## config.mk

```make
export PLATFORM = asap7
export DESIGN_NAME = calc_seq_ctrl_flat
export DESIGN_NICKNAME = d
export VERILOG_FILES = /design/src/rtl/calc_seq_ctrl_if.sv /design/src/rtl/calc_seq_ctrl.sv /design/src/flat_wrapper.sv
export SDC_FILE = /design/constraint.sdc
export NUM_CORES = 1
export LEC_CHECK = 0
export BUFFER_PORTS_ARGS = -buffer_cell BUFx4_ASAP7_75t_R
export CORE_AREA = 3 3 11.5 11.7
export CORNER = TC
export CTS_BUF_LIST = BUFx8_ASAP7_75t_R
export DETAILED_ROUTE_END_ITERATION = 10
export DIE_AREA = 0 0 14.5 14.7
export MAX_ROUTING_LAYER = M5
export PLACE_DENSITY = 0.9
export SLEW_MARGIN = 20
export SYNTH_ARGS = -nofsm -noshare
export SYNTH_HDL_FRONTEND = slang
export SYNTH_SLANG_ARGS = --single-unit
export TNS_END_PERCENT = 50
```

## constraint.sdc

```tcl
# times in ps, capacitances in fF
create_clock -name clk -period 860 [get_ports clk]
set_clock_uncertainty 15 [all_clocks]
set_input_delay 43 -clock clk [delete_from_list [all_inputs] [get_ports clk]]
set_output_delay 43 -clock clk [all_outputs]
set_load 1 [all_outputs]
```

## src/rtl/calc_seq_ctrl_if.sv

```systemverilog
// Bus between the calculator sequencer and its surroundings.
// The switch/button inputs, the operand register read-back, the operand load
// path and the result/status outputs travel together on this interface.
//   master : switches, buttons and operand registers (drive inputs, observe outputs)
//   slave  : calc_seq_ctrl
// Signals:
//   sw_data[3:0]  operand value from switches
//   op_sel[1:0]   operator: 00 add, 01 sub, 10 mul, 11 div
//   enter         single-cycle advance pulse
//   clear         abort back to operand A entry
//   a_q/b_q[3:0]  current reg_A / reg_B contents
//   load_a/load_b one-cycle load strobes to reg_A / reg_B
//   reg_d[3:0]    data to reg_A / reg_B
//   result[7:0]   operation result
//   result_valid  result is final (DONE)
//   err           divide-by-zero
//   busy          loading an operand or executing
//   state[2:0]    current sequencer state encoding
interface calc_seq_ctrl_if;
    logic [3:0] sw_data;
    logic [1:0] op_sel;
    logic       enter;
    logic       clear;
    logic [3:0] a_q;
    logic [3:0] b_q;
    logic       load_a;
    logic       load_b;
    logic [3:0] reg_d;
    logic [7:0] result;
    logic       result_valid;
    logic       err;
    logic       busy;
    logic [2:0] state;

    modport master (
        output sw_data, op_sel, enter, clear, a_q, b_q,
        input  load_a, load_b, reg_d, result, result_valid, err, busy, state
    );

    modport slave (
        input  sw_data, op_sel, enter, clear, a_q, b_q,
        output load_a, load_b, reg_d, result, result_valid, err, busy, state
    );
endinterface

```

## src/rtl/calc_seq_ctrl.sv

```systemverilog
// Sequencing controller for the 4-bit calculator: operand A entry, operand B
// entry, operator entry, then execution of add/sub (1 cycle) or mul/div
// (4 cycles, one bit per cycle). Every output is registered.
// Ports:
//   clk    system clock, rising edge
//   reset  synchronous active-high reset, highest priority
//   bus    calc_seq_ctrl_if.slave (switches, operand registers, result/status)
//
// state   | meaning
// --------+-------------------------------------------------
// WAIT_A  | waiting for enter with operand A on the switches
// LOAD_A  | load_a strobe high, reg_A captures reg_d
// WAIT_B  | waiting for enter with operand B on the switches
// LOAD_B  | load_b strobe high, reg_B captures reg_d
// WAIT_OP | waiting for enter with the operator selected
// EXEC    | operation running (1 or 4 cycles)
// DONE    | result valid, enter returns to WAIT_A
module calc_seq_ctrl (
    input  logic           clk,
    input  logic           reset,
    calc_seq_ctrl_if.slave bus
);
    typedef enum logic [2:0] {
        WAIT_A  = 3'd0,
        LOAD_A  = 3'd1,
        WAIT_B  = 3'd2,
        LOAD_B  = 3'd3,
        WAIT_OP = 3'd4,
        EXEC    = 3'd5,
        DONE    = 3'd6
    } state_t;

    localparam logic [1:0] OP_ADD = 2'b00;
    localparam logic [1:0] OP_SUB = 2'b01;
    localparam logic [1:0] OP_MUL = 2'b10;
    localparam logic [1:0] OP_DIV = 2'b11;

    state_t     state_q, state_next;
    logic [1:0] op_q, op_next;
    logic [1:0] cnt_q, cnt_next;
    logic [7:0] acc_q, acc_next;
    logic [3:0] reg_d_q, reg_d_next;
    logic [7:0] result_q, result_next;
    logic       err_q, err_next;
    logic       load_a_q, load_a_next;
    logic       load_b_q, load_b_next;
    logic       valid_q, valid_next;
    logic       busy_q, busy_next;

    // One shift-add step: add a_q shifted by the current multiplier bit index.
    logic [7:0] mul_acc;
    // One restoring-division step; acc holds {remainder, quotient}.
    logic [4:0] rem_shift;
    logic [4:0] rem_sub;
    logic       rem_ge;
    logic [7:0] div_acc;
    logic [4:0] sum5;
    logic [7:0] diff8;

    always_comb begin
        mul_acc   = acc_q + (bus.b_q[cnt_q] ? ({4'b0, bus.a_q} << cnt_q) : 8'd0);
        rem_shift = {acc_q[7:4], bus.a_q[2'd3 - cnt_q]};
        rem_sub   = rem_shift - {1'b0, bus.b_q};
        rem_ge    = (rem_shift >= {1'b0, bus.b_q});
        div_acc   = {(rem_ge ? rem_sub[3:0] : rem_shift[3:0]), acc_q[2:0], rem_ge};
        sum5      = {1'b0, bus.a_q} + {1'b0, bus.b_q};
        diff8     = {4'b0, bus.a_q} - {4'b0, bus.b_q};
    end

    always_ff @(posedge clk) begin
        if (reset) begin
            state_q  <= WAIT_A;
            op_q     <= 2'd0;
            cnt_q    <= 2'd0;
            acc_q    <= 8'd0;
            reg_d_q  <= 4'd0;
            result_q <= 8'd0;
            err_q    <= 1'b0;
            load_a_q <= 1'b0;
            load_b_q <= 1'b0;
            valid_q  <= 1'b0;
            busy_q   <= 1'b0;
        end else begin
            state_q  <= state_next;
            op_q     <= op_next;
            cnt_q    <= cnt_next;
            acc_q    <= acc_next;
            reg_d_q  <= reg_d_next;
            result_q <= result_next;
            err_q    <= err_next;
            load_a_q <= load_a_next;
            load_b_q <= load_b_next;
            valid_q  <= valid_next;
            busy_q   <= busy_next;
        end
    end

    always_comb begin
        state_next  = state_q;
        op_next     = op_q;
        cnt_next    = cnt_q;
        acc_next    = acc_q;
        reg_d_next  = reg_d_q;
        result_next = result_q;
        err_next    = err_q;

        if (bus.clear) begin
            // Abort drops any partial work; result is wiped, reg_d is left alone.
            state_next  = WAIT_A;
            cnt_next    = 2'd0;
            acc_next    = 8'd0;
            result_next = 8'd0;
            err_next    = 1'b0;
        end else begin
            case (state_q)
                WAIT_A: begin
                    if (bus.enter) begin
                        reg_d_next = bus.sw_data;
                        state_next = LOAD_A;
                    end
                end
                LOAD_A: state_next = WAIT_B;
                WAIT_B: begin
                    if (bus.enter) begin
                        reg_d_next = bus.sw_data;
                        state_next = LOAD_B;
                    end
                end
                LOAD_B: state_next = WAIT_OP;
                WAIT_OP: begin
                    if (bus.enter) begin
                        op_next    = bus.op_sel;
                        cnt_next   = 2'd0;
                        acc_next   = 8'd0;
                        err_next   = 1'b0;
                        state_next = EXEC;
                    end
                end
                EXEC: begin
                    case (op_q)
                        OP_ADD: begin
                            result_next = {3'b0, sum5};
                            state_next  = DONE;
                        end
                        OP_SUB: begin
                            result_next = diff8;
                            state_next  = DONE;
                        end
                        OP_MUL: begin
                            acc_next = mul_acc;
                            cnt_next = cnt_q + 2'd1;
                            if (cnt_q == 2'd3) begin
                                result_next = mul_acc;
                                state_next  = DONE;
                            end
                        end
                        OP_DIV: begin
                            if (bus.b_q == 4'd0) begin
                                result_next = 8'hFF;
                                err_next    = 1'b1;
                                state_next  = DONE;
                            end else begin
                                acc_next = div_acc;
                                cnt_next = cnt_q + 2'd1;
                                if (cnt_q == 2'd3) begin
                                    result_next = div_acc;
                                    state_next  = DONE;
                                end
                            end
                        end
                    endcase
                end
                DONE: begin
                    if (bus.enter) begin
                        err_next   = 1'b0;
                        state_next = WAIT_A;
                    end
                end
                default: state_next = WAIT_A;
            endcase
        end

        // Status flags are registered versions of the state being entered.
        load_a_next = (state_next == LOAD_A);
        load_b_next = (state_next == LOAD_B);
        valid_next  = (state_next == DONE);
        busy_next   = (state_next == LOAD_A) || (state_next == LOAD_B) ||
                      (state_next == EXEC);
    end

    assign bus.load_a       = load_a_q;
    assign bus.load_b       = load_b_q;
    assign bus.reg_d        = reg_d_q;
    assign bus.result       = result_q;
    assign bus.result_valid = valid_q;
    assign bus.err          = err_q;
    assign bus.busy         = busy_q;
    assign bus.state        = state_q;
endmodule

```

## src/flat_wrapper.sv

```systemverilog
// flat-port wrapper written by rule: the top's interface ports become plain ports
module calc_seq_ctrl_flat 
  (clk, reset, bus_sw_data, bus_op_sel, bus_enter, bus_clear, bus_a_q, bus_b_q, bus_load_a, bus_load_b, bus_reg_d, bus_result, bus_result_valid, bus_err, bus_busy, bus_state);
  calc_seq_ctrl_if bus_i ();
  input  logic clk;
  input  logic reset;
  input wire logic [$bits(bus_i.sw_data)-1:0] bus_sw_data;
  input wire logic [$bits(bus_i.op_sel)-1:0] bus_op_sel;
  input wire logic [$bits(bus_i.enter)-1:0] bus_enter;
  input wire logic [$bits(bus_i.clear)-1:0] bus_clear;
  input wire logic [$bits(bus_i.a_q)-1:0] bus_a_q;
  input wire logic [$bits(bus_i.b_q)-1:0] bus_b_q;
  output wire logic [$bits(bus_i.load_a)-1:0] bus_load_a;
  output wire logic [$bits(bus_i.load_b)-1:0] bus_load_b;
  output wire logic [$bits(bus_i.reg_d)-1:0] bus_reg_d;
  output wire logic [$bits(bus_i.result)-1:0] bus_result;
  output wire logic [$bits(bus_i.result_valid)-1:0] bus_result_valid;
  output wire logic [$bits(bus_i.err)-1:0] bus_err;
  output wire logic [$bits(bus_i.busy)-1:0] bus_busy;
  output wire logic [$bits(bus_i.state)-1:0] bus_state;
  assign bus_i.sw_data = bus_sw_data;
  assign bus_i.op_sel = bus_op_sel;
  assign bus_i.enter = bus_enter;
  assign bus_i.clear = bus_clear;
  assign bus_i.a_q = bus_a_q;
  assign bus_i.b_q = bus_b_q;
  assign bus_load_a = bus_i.load_a;
  assign bus_load_b = bus_i.load_b;
  assign bus_reg_d = bus_i.reg_d;
  assign bus_result = bus_i.result;
  assign bus_result_valid = bus_i.result_valid;
  assign bus_err = bus_i.err;
  assign bus_busy = bus_i.busy;
  assign bus_state = bus_i.state;
  calc_seq_ctrl u_core (.clk(clk), .reset(reset), .bus(bus_i));
endmodule
```

==> metrics.csv, run 1 <==
metric;value;unit
postSynthCellCount;368;
final-setup-viol-count;0;
placementRows;31;
sequentialPowerShare;0.435;
layout.cells.most_common_list;INVx1_ASAP7_75t_R, AO21x1_ASAP7_75t_R, BUFx4_ASAP7_75t_R;
fin_setup_tns;0;ps
dp_hpwl;772;um
routed-via-count;3441;
syn_nets;392;
critical_path.startpoint_type;flop;
finalCritPeriodShare;0.574;
yosys_cell_types;36;
slew_violations;0;
syn_area;42.5;um2
timing.max_slew.rel_slack;0.567;
timing.final.hold_violations;0;
power.switching;26.9;uW
globalplace.congestion;0.642;
clock_tree_from_tritoncts;built;
cts_h_tree_lvls;2;
root_buffer;BUFx8_ASAP7_75t_R;
end_kind;flop;
final_critical_path_setup_slack;367;ps
clkSlewWorstSetupHoldPaths;15;ps
routedWlPerCell;2.16;um
postCtsSetupRepairBufs;0;
peakVddDrop;702;uV
clock_power_share;0.372;
critical_path_class;reg -> reg;
max_cap_viol_count;0;
finish.instance_area;47.4;um2
layout_commonest_cell;INVx1_ASAP7_75t_R;
timing.fmax;2030;MHz
cts_inserted_buffers;5;
globalRoute.totalOverflow;0;
min_delay_path_class;in -> reg;
pre_cts_slack;371;ps
worstPathArrival;520;ps
core;70.5;um2
number_of_storage_elements_in_the_synthesis_netlist;31;
final_util;0.672;
power.internal;74.5;uW
buffer_ports.inserted;37;
drt-initial-drc-count;71;
die_height;14.7;um
detail_route.vias_per_cell;7.56;
p_leak;0.0461;uW
cts.sink_count;31;
initial_utilization;0.603;
layout_cell_share_with_drive_strength_beyond_1;0.384;
cp_data_required_time;887;ps
crit_fanout;12;
cts-resized-gates;0;
yosys_warnings;1;
hold_buffers;0;
area_growth;11.6;%
fin_crit;493;ps
grt_pass1_wl;1580;um
cts_max_path_buffers;2;
global_route.usage.total;0.0728;
run_status;complete, no violations;
antenna_fix_cells;0;
post_place_cell_area;46.3;um2
grt_pass1_vias;3202;
largest_net_degree_at_the_start_of_global_routing;22;
worst_pin_slew;138;ps
finalNetCount;416;
clk_latency;48;ps
die_area;213;um2
synth-seq-area-share;0.213;
totalWireLength;985;um
floorplan.die.width;14.5;um
post_synth.cell_area_avg;0.115;um2
powerDensity;2140;mW/mm2
final_antenna_net_count;0;
rsz_0062_raised_after_global_routing;no;
p_comb_frac;0.193;
firstDrtPassIters;3;
power.share.switching;0.265;
io_pins;38;
route.detailed.drc;0;
[power by group through the flow]
stage	sequential, uW	combinational (uW)	clock (uW)
finish	44.2	19.6	37.8
global route	44.1	20.5	39.5
CTS	44.2	19.5	37.7
detailed placement	45.5	19.4	0
global placement	45.5	19.2	0
floorplan	45.3	14.9	0
[sequential cells by signal, indices dropped and copies added, names as in the netlist]
| name | cells |
|---|---|
| u_core.acc_q | 8 |
| u_core.bus.result | 8 |
| u_core.bus.load_b | 1 |
| u_core.bus.result_valid | 1 |
| u_core.bus.err | 1 |
| u_core.bus.load_a | 1 |
| u_core.bus.reg_d | 4 |
| u_core.bus.state | 3 |
| u_core.op_q | 2 |
| u_core.cnt_q | 2 |
[worst max-delay path, stage by stage, from the launching register on]
cell                  delay (ps)
DFFHQNx1_ASAP7_75t_R          93
AND2x2_ASAP7_75t_R            44
AO32x1_ASAP7_75t_R            34
NAND2x1_ASAP7_75t_R           18
FAx1_ASAP7_75t_R              49
AND2x2_ASAP7_75t_R            35
AO222x2_ASAP7_75t_R           41
AO32x1_ASAP7_75t_R            40
NOR2x1_ASAP7_75t_R            17
XNOR2x2_ASAP7_75t_R           37
AO221x1_ASAP7_75t_R           27
OA211x2_ASAP7_75t_R           35
[through the flow]
step                hold WS [ps]  power [uW]  instances
global placement            52.5        64.7        446
CTS                         1.02         101        454
floorplan                   25.4        60.2        368
finish                      17.0         102        455
global route                15.6         104        455
detailed placement          52.7        64.9        446
[cell families after synthesis]
group	Yosys count	share of synthesized area
AOI/OAI and AO/OA	114	0.313
and+or+nand+nor	127	0.270
adders and majority gates	10	0.0412
buffers and inverters	68	0.0944
xor gates and xnor gates	18	0.0679
DFF	31	0.213
[per-layer routing]
| layer | vias up | track usage | wire, um |
|---|---|---|---|
| M4 | 33 | 0.0231 | 117 |
| M1 | 1329 | - | - |
| M3 | 230 | 0.121 | 513 |
| M7 | - | - | 0 |
| M6 | 0 | - | 0 |
| M2 | 1849 | 0.110 | 317 |
| M5 | 0 | 0.0160 | 36 |
[final timing paths]
| path | startpoint | end | slack (ps) | cells past startpoint |
|---|---|---|---|---|
| setup / recovery | u_core.cnt_q[0] | u_core.acc_q[4] | 367 | 11 |
| setup reg to reg | u_core.cnt_q[0] | u_core.acc_q[4] | 367 | 11 |
| hold / removal | reset | u_core.bus.state[2] | 17 | 3 |
| hold reg to reg | u_core.bus.result[2] | u_core.bus.result[2] | 53 | 2 |
[final cells by class]
type,count,area (um2)
multi-input cells,269,29.4
fillers,366,23.1
flip-flops and latches,31,9.04
repair buffers,38,3.85
inverters,47,2.20
well taps,62,1.81
clock buffers,5,0.875
clock inverters,3,0.190
[Yosys cell counts (all sizes together)]
cell type / number / area share
AND2: 23 / 0.047
AND3: 18 / 0.037
AND4: 9 / 0.022
AND5: 3 / 0.0082
AO21: 38 / 0.079
AO211: 5 / 0.027
AO22: 1 / 0.0031
AO221: 6 / 0.021
AO222: 1 / 0.0041
AO31: 2 / 0.011
AO32: 9 / 0.025
AOI21: 5 / 0.014
AOI211: 4 / 0.016
BUF: 21 / 0.043
DFFHQN: 31 / 0.21
FA: 6 / 0.029
INV: 47 / 0.052
MAJ: 4 / 0.012
NAND2: 25 / 0.051
NAND3: 1 / 0.0038
NOR2: 16 / 0.033
OA21: 17 / 0.041
OA211: 20 / 0.055
OA222: 1 / 0.0041
OAI21: 5 / 0.014
OR2: 12 / 0.025
OR3: 14 / 0.029
OR4: 6 / 0.014
XNOR2: 14 / 0.053
XOR2: 4 / 0.015
(Power assumes the default switching activity.)
==> inputs of run 2 (changes only) <==
--- a/config.mk
+++ b/config.mk
@@ -5,14 +5,15 @@
 export SDC_FILE = /design/constraint.sdc
 export NUM_CORES = 1
 export LEC_CHECK = 0
+export ABC_AREA = 1
 export BUFFER_PORTS_ARGS = -buffer_cell BUFx4_ASAP7_75t_R
-export CORE_AREA = 3 3 11.5 11.7
+export CORE_AREA = 3 3 12.2 12.4
 export CORNER = TC
 export CTS_BUF_LIST = BUFx8_ASAP7_75t_R
 export DETAILED_ROUTE_END_ITERATION = 10
-export DIE_AREA = 0 0 14.5 14.7
+export DIE_AREA = 0 0 15.2 15.4
 export MAX_ROUTING_LAYER = M5
-export PLACE_DENSITY = 0.9
+export PLACE_DENSITY = 0.85
 export SLEW_MARGIN = 20
 export SYNTH_ARGS = -nofsm -noshare
 export SYNTH_HDL_FRONTEND = slang
==> constraint.sdc (replaced) <==
# times in ps, capacitances in fF
create_clock -name clk -period 400 [get_ports clk]
set_clock_uncertainty 15 [all_clocks]
set_input_delay 20 -clock clk [delete_from_list [all_inputs] [get_ports clk]]
set_output_delay 20 -clock clk [all_outputs]
set_load 1 [all_outputs]
==> run 2 against run 1 <==
Against the previous run:
- critical path depth down 1
- via count up 1.1%
- power up 130%
- clock power rose to 2.5 times the previous value
- sequential share of layout area down 1.6 points
- worst hold slack worse by 15 ps
- non-clock buffer count up 13
- flip-flop and latch count unchanged
- first-iteration DRC count up 14%
- critical path type unchanged
- fmax up 34%
- critical endpoint is now u_core.acc_q[0]
==> metrics.csv, run 2 <==
metric;value;unit
run_status;complete, no violations;
pre_cts_slack;35.3;ps
layout_cell_share_with_drive_strength_beyond_1;0.296;
grt_pass1_vias;3305;
final_critical_path_setup_slack;30.6;ps
cp_data_required_time;429;ps
critical_path.startpoint_type;flop;
yosys.area.top_type;DFFHQNx1_ASAP7_75t_R;
crit_fanout;12;
core;81.3;um2
clk_latency;48;ps
layout_commonest_cell;INVx1_ASAP7_75t_R;
firstDrtPassIters;4;
die_height;15.4;um
die_area;234;um2
yosys_cell_types;33;
routed-via-count;3480;
floorplan.die.width;15.2;um
synth.area.top_cells;DFFHQNx1_ASAP7_75t_R, AOI21x1_ASAP7_75t_R, NAND2x1_ASAP7_75t_R;
syn_area;44.8;um2
synth_comb_area_leader;compound AO/OA/AOI/OAI gates;
post_synth.cell_area_avg;0.113;um2
dp_hpwl;868;um
end_kind;flop;
synth_most_common_cell;INVx1_ASAP7_75t_R;
whs;1.76;ps
globalRoute.totalOverflow;0;
clkSlewWorstSetupHoldPaths;16;ps
detail_route.vias_per_cell;6.85;
drt-initial-drc-count;81;
synth-seq-area-share;0.202;
final_util;0.635;
yosys_warnings;1;
routedWlPerCell;2.04;um
synthTopCellsByCount;INVx1_ASAP7_75t_R, AOI21x1_ASAP7_75t_R, NAND2x1_ASAP7_75t_R;
fin_crit;369;ps
global_route.usage.total;0.0696;
io_pins;38;
largest_net_degree_at_the_start_of_global_routing;17;
final-setup-viol-count;0;
cts_inserted_buffers;5;
synthXorXnorAreaFrac;0.0429;
root_buffer;BUFx8_ASAP7_75t_R;
synth_flop_cell;DFFHQNx1_ASAP7_75t_R;
complex_gate_fraction_of_the_synthesized_area;0.313;
timing.final.hold_violations;0;
grt_pass1_wl;1660;um
finalNetCount;465;
final_antenna_net_count;0;
timing.fmax;2710;MHz
worst_pin_slew;102;ps
timing.max_slew.rel_slack;0.680;
placementRows;33;
route.detailed.drc;0;
slew_violations;0;
antenna_fix_cells;0;
synthDominantCellAreaShare;0.202;
number_of_storage_elements_in_the_synthesis_netlist;31;
asyncSetResetFlopFracSynth;0;
finalCritPeriodShare;0.924;
post_place_cell_area;49.7;um2
powerDensity;4600;mW/mm2
clock_tree_from_tritoncts;built;
postSynthCellCount;397;
synthSimpleGateAreaFrac;0.304;
peakVddDrop;2210;uV
area.sequential;9.04;um2
fillers;408;
buffer_ports.inserted;37;
initial_utilization;0.551;
multi_input_comb_area;31.1;um2
cts_max_path_buffers;2;
globalplace.congestion;0.668;
cts-resized-gates;0;
fin_setup_tns;0;ps
syn_nets;421;
critical_path_class;reg -> reg;
rsz_0062_raised_after_global_routing;no;
worstPathArrival;398;ps
finish.instance_area;51.6;um2
area_growth;15.1;%
cts.sink_count;31;
max_cap_viol_count;0;
p_leak;0.0483;uW
min_delay_path_class;in -> reg;
synth_adder_area_share;0.0332;
layout.cells.most_common_list;INVx1_ASAP7_75t_R, AOI21x1_ASAP7_75t_R, NAND2x1_ASAP7_75t_R;
cts_h_tree_lvls;2;
totalWireLength;1040;um
run 2: changes by cell type after synthesis, moves of 13 or more:
| cell | delta |
|---|---|
| AOI21x1_ASAP7_75t_R | +39 |
| INVx1_ASAP7_75t_R | +26 |
| OAI21x1_ASAP7_75t_R | +23 |
| NAND2x1_ASAP7_75t_R | +15 |
| AO21x1_ASAP7_75t_R | -14 |
| OA211x2_ASAP7_75t_R | -13 |
run 2: critical path, stage by stage (launching register included):
cell and delay, ps:
DFFHQNx1_ASAP7_75t_R 61, INVx1_ASAP7_75t_R 30, NOR2x1_ASAP7_75t_R 26, INVx1_ASAP7_75t_R 27, AOI21x1_ASAP7_75t_R 15, INVx1_ASAP7_75t_R 24, AO21x1_ASAP7_75t_R 61, NOR2x1_ASAP7_75t_R 35
OA21x2_ASAP7_75t_R 27, AO21x1_ASAP7_75t_R 23, AND2x2_ASAP7_75t_R 20
run 2: logic make-up after synthesis:
| family | after synthesis |
|---|---|
| buffers and inverters | 87 |
| AOI/OAI and AO/OA | 126 |
| xor gates and xnor gates | 12 |
| and+or+nand+nor | 133 |
| adders and majority gates | 8 |
| DFF | 31 |
run 2: final timing paths:
| check | from | end | slack, ps | depth (start not counted) |
|---|---|---|---|---|
| worst max-delay path | u_core.bus.state[1] | u_core.acc_q[0] | 31 | 10 |
| worst min-delay path | bus_clear | u_core.bus.state[2] | 2 | 3 |
| worst max register to register | u_core.bus.state[1] | u_core.acc_q[0] | 31 | 10 |
| worst min register to register | u_core.bus.result[0] | u_core.bus.result[0] | 52 | 1 |
run 2: what timing repair did:
| action | 4_1_cts | 5_1_grt |
|---|---|---|
| endpoints found under the hold margin | 4 | 0 |
| setup buffers | 0 | 0 |
| hold buffers | 8 | 0 |
run 2: per-stage QoR:
stage	instances	total power (uW)
4_1_cts	508	237
3_3_place_gp	492	142
5_1_grt	508	242
3_5_place_dp	492	143
6_report	508	237
2_1_floorplan	397	131
run 2: where the power goes:
part	internal [uW]	leakage [uW]	total [uW]	switching, uW
Sequential	93.7	0.00681	94.7	0.936
Clock	60.3	0.00177	95.7	35.4
Combinational	21.3	0.0397	46.9	25.5
run 2: layout make-up:
class	instances	area share
clock buffers	7	0.0237
repair buffers	51	0.0958
flip-flops and latches	31	0.175
well taps	66	0.0373
clock inverters	1	0.00170
inverters	73	0.0641
multi-input cells	279	0.602
run 2: metal layers:
metal / global-route usage / vias to the layer above / wire [um]
M7: - / - / 0
M6: - / 0 / 0
M5: 0.00898 / 0 / 25
M4: 0.0247 / 44 / 123
M3: 0.114 / 214 / 540
M2: 0.110 / 1858 / 347
M1: - / 1364 / -
==> inputs of run 3 (changes only) <==
--- a/config.mk
+++ b/config.mk
@@ -5,15 +5,15 @@
 export SDC_FILE = /design/constraint.sdc
 export NUM_CORES = 1
 export LEC_CHECK = 0
-export ABC_AREA = 1
+export ABC_AREA = 0
 export BUFFER_PORTS_ARGS = -buffer_cell BUFx4_ASAP7_75t_R
-export CORE_AREA = 3 3 12.2 12.4
+export CORE_AREA = 3 3 11.9 12.1
 export CORNER = TC
 export CTS_BUF_LIST = BUFx8_ASAP7_75t_R
 export DETAILED_ROUTE_END_ITERATION = 10
-export DIE_AREA = 0 0 15.2 15.4
+export DIE_AREA = 0 0 14.9 15.1
 export MAX_ROUTING_LAYER = M5
-export PLACE_DENSITY = 0.85
+export PLACE_DENSITY = 0.86
 export SLEW_MARGIN = 20
 export SYNTH_ARGS = -nofsm -noshare
 export SYNTH_HDL_FRONTEND = slang
==> run 3 against run 2 <==
Against the previous run:
- the run now ends with negative setup slack unresolved
- final cell count shrank 3.0%
- core utilization grew 3.0 points
- via count increased by 4.6%
- global-route usage rose by 0.19 points
- fmax fell by 12%
- largest power group is now registers
- highest routed layer unchanged
==> metrics.csv, run 3 (synthesis gave the netlist of run 1 again) <==
metric;value;unit
timing.fmax;2390;MHz
crit_fanout;4;
die_area;225;um2
die_height;15.1;um
route.detailed.drc;0;
clk_latency;47;ps
crit_path_most_repeated_cell;BUFx3_ASAP7_75t_R;
worst_pin_slew;134;ps
area.sequential;9.04;um2
grt_pass1_vias;3344;
core;76.5;um2
cts_inserted_buffers;5;
route.layer.m2.wl;309;um
timing.critical_path.max_delay_family;compound AO/OA/AOI/OAI gates;
finalNetCount;453;
final_critical_path_setup_slack;-18.6;ps
post_place_cell_area;48.9;um2
largest_net_degree_at_the_start_of_global_routing;22;
multi_input_comb_area;29.4;um2
min_delay_path_class;in -> reg;
count_of_cell_instances_traversed_by_the_critical_path;13;
timing.reg2reg.setup_slack;-19;ps
cts_max_path_buffers;2;
regToRegStartpoint;u_core.cnt_q[0];
globalRoute.totalOverflow;0;
dp_hpwl;840;um
drt-initial-drc-count;80;
grt_pass1_wl;1640;um
critPathLaunch;u_core.cnt_q[0];
routed-via-count;3640;
run_status;complete, but fails checks;
cts-resized-gates;0;
layout_cell_share_with_drive_strength_beyond_1;0.438;
globalplace.congestion;0.652;
reg2reg_to;u_core.acc_q[6];
io_pins;38;
final_util;0.665;
floorplan.die.width;14.9;um
clock_tree_from_tritoncts;built;
place.detailed.instances;475;
placementRows;32;
critPathMaxStageDelay;60;ps
area_growth;19.7;%
end_kind;flop;
powerDensity;4440;mW/mm2
timing.critical_path.buf_inv;4;
fillers;402;
violations;negative setup slack;
peakVddDrop;1590;uV
layout.cells.non_filler;493;
p_leak;0.0526;uW
cp_data_required_time;428;ps
clkSlewWorstSetupHoldPaths;14;ps
finish.instance_area;50.9;um2
m4RoutedLength;128;um
rsz_0062_raised_after_global_routing;yes;
layout_commonest_cell;INVx1_ASAP7_75t_R;
final-setup-viol-count;6;
cp-endpoint;u_core.acc_q[6];
timing.max_slew.rel_slack;0.580;
slowest_stage;DFFHQNx1_ASAP7_75t_R;
finalCritPeriodShare;1.05;
final_antenna_net_count;0;
routedWlPerCell;2.13;um
route.m3.wl;564;um
max_cap_viol_count;0;
initial_utilization;0.555;
root_buffer;BUFx8_ASAP7_75t_R;
global_route.usage.total;0.0714;
cp_cell_sequence;BUFx3 -> INVx8 -> AO32x1 -> NAND2x1 -> FAx1 -> BUFx3 -> AO222x2 -> AO32x1 -> BUFx3 -> AOI211x1 -> OR3x1 -> XNOR2x2 -> AO21x1;
layout.cells.most_common_list;INVx1_ASAP7_75t_R, AO21x1_ASAP7_75t_R, BUFx4_ASAP7_75t_R;
cts_h_tree_lvls;2;
critical_path_class;reg -> reg;
pre_cts_slack;-20.6;ps
fin_crit;419;ps
detail_route.vias_per_cell;7.38;
firstDrtPassIters;4;
cts.sink_count;31;
antenna_fix_cells;0;
buffer_ports.inserted;37;
depth_of_the_worst_register_to_register_path;13;
slew_violations;0;
critical_path.startpoint_type;flop;
timing.final.hold_violations;0;
power.total;226;uW
totalWireLength;1050;um
worstPathArrival;447;ps
run 3: timing repair:
action / CTS / global route
setup endpoints to repair: 4 / 8
endpoints found under the hold margin: 8 / 0
pin swaps: 12 / 4
setup buffers: 1 / 2
hold buffers: 8 / 0
run 3: worst register-to-register path: stages, from the launching register on:
cell,delay (ps)
DFFHQNx1_ASAP7_75t_R,60
BUFx3_ASAP7_75t_R,30
INVx8_ASAP7_75t_R,8
AO32x1_ASAP7_75t_R,33
NAND2x1_ASAP7_75t_R,18
FAx1_ASAP7_75t_R,28
BUFx3_ASAP7_75t_R,30
AO222x2_ASAP7_75t_R,40
AO32x1_ASAP7_75t_R,37
BUFx3_ASAP7_75t_R,24
AOI211x1_ASAP7_75t_R,14
OR3x1_ASAP7_75t_R,21
XNOR2x2_ASAP7_75t_R,36
AO21x1_ASAP7_75t_R,21
run 3: per-stage QoR:
step	setup TNS, ps	hold slack [ps]
4_1_cts	-66.3	0.872
5_1_grt	-137	2.45
6_report	-62.8	2.46
3_5_place_dp	-78.2	29.6
2_1_floorplan	-147	2.41
3_3_place_gp	-31.0	29.4
run 3: per-layer routing:
metal | track usage | part of all wire
M7 | - | 0
M6 | - | 0
M5 | 0.0163 | 0.045
M4 | 0.0218 | 0.12
M3 | 0.122 | 0.54
M2 | 0.104 | 0.29
run 3: worst min path at each step:
stage,startpoint,end,slack [ps],depth (start not counted)
after detailed placement,reset,u_core.bus.state[2],30,2
after global placement,reset,u_core.bus.state[2],29,2
after floorplan,reset,u_core.bus.state[2],2,1
after global routing,reset,u_core.bus.result_valid,2,4
after CTS,bus_clear,u_core.bus.state[2],0.9,3
final,bus_clear,u_core.bus.state[2],2,3
run 3: report_power, final:
group	switching (uW)	internal, uW	leakage (uW)
clock network	33.7	51.4	0.00148
registers	1.14	93.9	0.00681
logic	21.5	24.4	0.0443
run 3: layout make-up:
type                    instances  share of cell area
clock buffers                   6              0.0206
clock inverters                 1             0.00115
inverters                      47              0.0433
multi-input cells             269               0.579
flip-flops and latches         31               0.178
well taps                      64              0.0367
repair buffers                 75               0.142
